===== src/rtl/alu_pkg.sv =====
// Shared definitions for the ALU: default widths and opcode encodings.
// Used by alu_unit and alu_shifter (optional feature macro: ALU_OVERFLOW_EN).
package alu_pkg;

   localparam int DATA_WIDTH = 32;
   localparam int OPRN_WIDTH = 6;

   localparam logic [OPRN_WIDTH-1:0] OPRN_ADD = 6'h01;
   localparam logic [OPRN_WIDTH-1:0] OPRN_SUB = 6'h02;
   localparam logic [OPRN_WIDTH-1:0] OPRN_MUL = 6'h03;
   localparam logic [OPRN_WIDTH-1:0] OPRN_SRL = 6'h04;
   localparam logic [OPRN_WIDTH-1:0] OPRN_SLL = 6'h05;
   localparam logic [OPRN_WIDTH-1:0] OPRN_AND = 6'h06;
   localparam logic [OPRN_WIDTH-1:0] OPRN_OR  = 6'h07;
   localparam logic [OPRN_WIDTH-1:0] OPRN_NOR = 6'h08;
   localparam logic [OPRN_WIDTH-1:0] OPRN_SLT = 6'h09;

endpackage


===== src/rtl/alu_shifter.sv =====
// Combinational logical shifter (left or right, zero fill).
// The whole shift amount is honoured: any amount of DATA_WIDTH or more yields 0,
// rather than wrapping on the low bits of the amount.
module alu_shifter
   import alu_pkg::*;
#(
   parameter int WIDTH = alu_pkg::DATA_WIDTH
) (
   input  logic [WIDTH-1:0] data,
   input  logic [WIDTH-1:0] amount,
   input  logic             left,
   output logic [WIDTH-1:0] result
);

   localparam int SHW = $clog2(WIDTH);

   logic too_far;

   // Any set bit above the in-range shift field means the shift clears everything.
   assign too_far = |amount[WIDTH-1:SHW];

   // Select direction and apply saturation.
   always_comb begin
      result = '0;
      if (!too_far) begin
         if (left) result = data << amount[SHW-1:0];
         else      result = data >> amount[SHW-1:0];
      end
   end

endmodule


===== src/rtl/alu_unit.sv =====
// 32-bit integer ALU with a single registered output stage (1-cycle latency).
// ZERO is decoded combinationally from the registered result.
// Optional feature macro: ALU_OVERFLOW_EN adds a registered signed-overflow flag OVFL
// for ADD/SUB.
module alu_unit
   import alu_pkg::*;
#(
   parameter int DATA_WIDTH = alu_pkg::DATA_WIDTH,
   parameter int OPRN_WIDTH = alu_pkg::OPRN_WIDTH
) (
   input  logic                  CLK,
   input  logic                  RST,
   input  logic [DATA_WIDTH-1:0] OP1,
   input  logic [DATA_WIDTH-1:0] OP2,
   input  logic [OPRN_WIDTH-1:0] OPRN,
`ifdef ALU_OVERFLOW_EN
   output logic                  OVFL,
`endif
   output logic [DATA_WIDTH-1:0] OUT,
   output logic                  ZERO
);

   logic [DATA_WIDTH-1:0] out_reg;
   logic [DATA_WIDTH-1:0] out_next;
   logic [DATA_WIDTH-1:0] sum;
   logic [DATA_WIDTH-1:0] diff;
   logic [DATA_WIDTH-1:0] shift_res;
   logic                  shift_left;
   logic                  ovfl_next;

   assign sum        = OP1 + OP2;
   assign diff       = OP1 - OP2;
   assign shift_left = (OPRN == OPRN_SLL);

   alu_shifter #(
      .WIDTH (DATA_WIDTH)
   ) u_shifter (
      .data   (OP1),
      .amount (OP2),
      .left   (shift_left),
      .result (shift_res)
   );

   // Operation select; unknown opcodes fall through to zero.
   always_comb begin
      out_next  = '0;
      ovfl_next = 1'b0;
      case (OPRN)
         OPRN_ADD: begin
            out_next  = sum;
            ovfl_next = (OP1[DATA_WIDTH-1] == OP2[DATA_WIDTH-1]) &&
                        (sum[DATA_WIDTH-1] != OP1[DATA_WIDTH-1]);
         end
         OPRN_SUB: begin
            out_next  = diff;
            ovfl_next = (OP1[DATA_WIDTH-1] != OP2[DATA_WIDTH-1]) &&
                        (diff[DATA_WIDTH-1] != OP1[DATA_WIDTH-1]);
         end
         OPRN_MUL: out_next = OP1 * OP2;
         OPRN_SRL: out_next = shift_res;
         OPRN_SLL: out_next = shift_res;
         OPRN_AND: out_next = OP1 & OP2;
         OPRN_OR:  out_next = OP1 | OP2;
         OPRN_NOR: out_next = ~(OP1 | OP2);
         OPRN_SLT: out_next = {{(DATA_WIDTH-1){1'b0}}, ($signed(OP1) < $signed(OP2))};
         default:  out_next = '0;
      endcase
   end

   // Result register; reset clears it without waiting for a clock.
   always_ff @(posedge CLK or negedge RST) begin
      if (!RST) out_reg <= '0;
      else      out_reg <= out_next;
   end

`ifdef ALU_OVERFLOW_EN
   logic ovfl_reg;

   // Overflow flag register, aligned with the result register.
   always_ff @(posedge CLK or negedge RST) begin
      if (!RST) ovfl_reg <= 1'b0;
      else      ovfl_reg <= ovfl_next;
   end

   assign OVFL = ovfl_reg;
`else
   logic unused_ovfl;
   assign unused_ovfl = ovfl_next;
`endif

   assign OUT  = out_reg;
   assign ZERO = (out_reg == '0);

endmodule


===== config.mk =====
export PLATFORM = asap7
export DESIGN_NAME = alu_unit
export DESIGN_NICKNAME = d
export VERILOG_FILES = /design/src/rtl/alu_pkg.sv /design/src/rtl/alu_shifter.sv /design/src/rtl/alu_unit.sv
export SDC_FILE = /design/constraint.sdc
export NUM_CORES = 2
export LEC_CHECK = 0
export BUFFER_PORTS_ARGS = -buffer_cell BUFx2_ASAP7_75t_R
export CORE_ASPECT_RATIO = 0.75
export CORE_UTILIZATION = 25
export CORNER = TC
export DETAILED_ROUTE_END_ITERATION = 16
export SETUP_SLACK_MARGIN = 5.0
export SLEW_MARGIN = 25
export SYNTH_ARGS = -nofsm -noshare
export SYNTH_HDL_FRONTEND = slang
export SYNTH_SLANG_ARGS = --single-unit

===== constraint.sdc =====
# times in ps, capacitances in fF
create_clock -name CLK -period 1230 [get_ports CLK]
set_input_delay 123 -clock CLK [delete_from_list [all_inputs] [get_ports CLK]]
set_output_delay 123 -clock CLK [all_outputs]
set_load 1 [all_outputs]

==> results.cfg <==
[cts]
holdBufCountCts = 0
htreeDepth = 2
cts_setup_buffers = 0
post_cts_resized = 0
cts_max_path_buffers = 2
path_clk_slew_ps = 10
tritoncts = done
cts_made_buffers = 5
cts_root_buffer = BUFx16f
cts_num_sinks = 32

[floorplanning]
rows = 123
die_w_um = 46.7
start_util = 0.253
num_io_pins = 105
dieHeight_um = 35.5
core_um2 = 1480
dieArea_um2 = 1660

[timing]
worst_pin_slew_ps = 202
hold_violations = 0
finalMaxSlewViolations = 0
period_needed_ps = 1131
setup_violations = 0
rsz0062_at_grt = false
maxSlewHeadroom = 0.370
min_period_over_period = 0.920
clock.fmax_mhz = 884
setup-tns-final_ps = 0

[setup_path]
slowest_stage = FAx1
worstPathRequired_ps = 1249
startpoint_type = input port
cpMostUsedCell = FAx1
path_max_fanout = 27
critPathMaxStageDelay_ps = 99
crit_chain = BUFx2 > NAND2x1 > FAx1 > FAx1 > FAx1 > FAx1 > FAx1 > INVx1 > FAx1 > INVx1 > FAx1 > FAx1 > XOR2x2 > XNOR2x2 > XNOR2x2 > XNOR2x2 > XNOR2x2 > XNOR2x2 > XNOR2x2 > AND3x1 > AO21x1 > AO221x1 > AO211x2
cp-end-kind = flop
critical_path_class = input port to flop
arrival_ps = 1150

[drt]
wl_m4_um = 2860
ant_nets = 0
drtIter0Drc = 839
vias = 31400
routed_via_density = 8.10
routedWlPerCell_um = 3.25
wirelength_m2_um = 4460
wl_m3_um = 4860
first_pass_iters = 6
drc = 0
totalWireLength_um = 12600

[placement]
dp_hpwl_um = 10300
io_buffer_count = 104
routabilityCongestion = 0.660

[yosys]
ys_seq_elements = 32
syn_area_per_cell_um2 = 0.104
synth_warnings = 1
yosysUniqueCellTypes = 46
synth_flop_cell = DFFASRHQNx1
postSynthCellCount = 3612
synth.yosys.seq_area_share = 0.0324
synth_area_um2 = 375
ys_async_sr_fraction = 1.00

[final_layout]
multi_input_area_um2 = 308
largest_register_ff_count = 32
final_core_util = 0.258
syn_to_final_growth_pct = 2.02
fill_cells = 6706
final_common_cell = INVx1
drive_gt1_frac = 0.388
seq_area_um2 = 12.1
antenna_cells = 0
final_cell_mix = 800 x INVx1, 559 x AND2x2, 394 x FAx1, 237 x AO21x1, 178 x XNOR2x2
nNetsFinal = 4032

[global_routing]
grt-ovfl-total = 0
grt_pass1_wl_um = 17800
grt_pass1_vias = 27000
grt_max_degree = 92
grt_use_total = 0.0888

[job]
max-cap-violations = 0

[worst_hold_path]
hp-class = input port to asynchronous set/reset pin

[run_status]
outcome = completed
[cell usage after synthesis, drive strengths merged (9+ instances only)]
master / number / area [um2]
DFFASRHQN: 32 / 12.1
AOI21: 42 / 4.90
AO221: 91 / 13.3
AND3: 63 / 5.51
OAI21: 26 / 3.03
AO21: 238 / 20.8
XNOR2: 180 / 28.9
NAND2: 153 / 13.4
MAJ: 84 / 11.0
AND4: 17 / 1.74
AOI211: 9 / 1.57
NOR2: 145 / 12.7
BUF: 258 / 19.2
AND2: 559 / 48.9
OA211: 91 / 10.6
OR2: 69 / 6.04
XOR2: 90 / 14.4
OR4: 18 / 1.84
FA: 394 / 80.4
OA21: 95 / 9.70
OR3: 66 / 5.79
OAI22: 19 / 2.77
INV: 801 / 35.0
OA22: 13 / 1.90
[worst max-delay path, delay by kind of cell]
family	cells	cell delay, ps
adder cells (fa/ha/maj)	8	563
XOR/XNOR	7	229
buffers and inverters	3	90
AO/OA/AOI/OAI	3	65
AND/OR/NAND/NOR	2	64
[layout make-up]
cell class,instances,share of cell area
clock inverter,1,0.000267
tap,308,0.0235
clock buffer,7,0.00526
sequential,32,0.0317
inverter,801,0.0917
multi-input combinational,2520,0.806
timing repair buffer,174,0.0374
tie,32,0.00366
[stage by stage]
| stage | instance area [um2] | std cells | hold slack, ps | worst slack (ps) |
|---|---|---|---|---|
| final | 382 | 3875 | 105 | 99.0 |
| after global routing | 382 | 3875 | 108 | 78.2 |
| after CTS | 382 | 3873 | 107 | 109 |
| after detailed placement | 380 | 3865 | 152 | 67.4 |
| after global placement | 380 | 3865 | 151 | 77.1 |
| after floorplan | 376 | 3643 | 102 | 66.0 |
[path summary, 6_finish.rpt]
kind	from	end	cells past startpoint
worst min-delay path	RST	OUT[5]	1
min in group CLK	OP1[31]	OUT[31]	4
max in group asynchronous	RST	OUT[9]	1
worst max-delay path	OP1[16]	OUT[31]	23
[cells by family after synthesis]
group	after synthesis	synth area share
AOI/OAI and AO/OA	661	0.200
and+or+nand+nor	1111	0.263
xor gates and xnor gates	270	0.116
other	1	0.000117
adders and majority gates	478	0.244
DFF	32	0.0324
buffers and inverters	1059	0.145
[layer usage]
| layer | part of all wire | global-route usage |
|---|---|---|
| M7 | 0.00056 | 0.000433 |
| M6 | 0.0018 | 0.00119 |
| M5 | 0.029 | 0.0157 |
| M4 | 0.23 | 0.0646 |
| M3 | 0.39 | 0.140 |
| M2 | 0.35 | 0.221 |
Power is not shown: default switching activity piles up to over one toggle a cycle in this logic, so the estimate is an artifact.
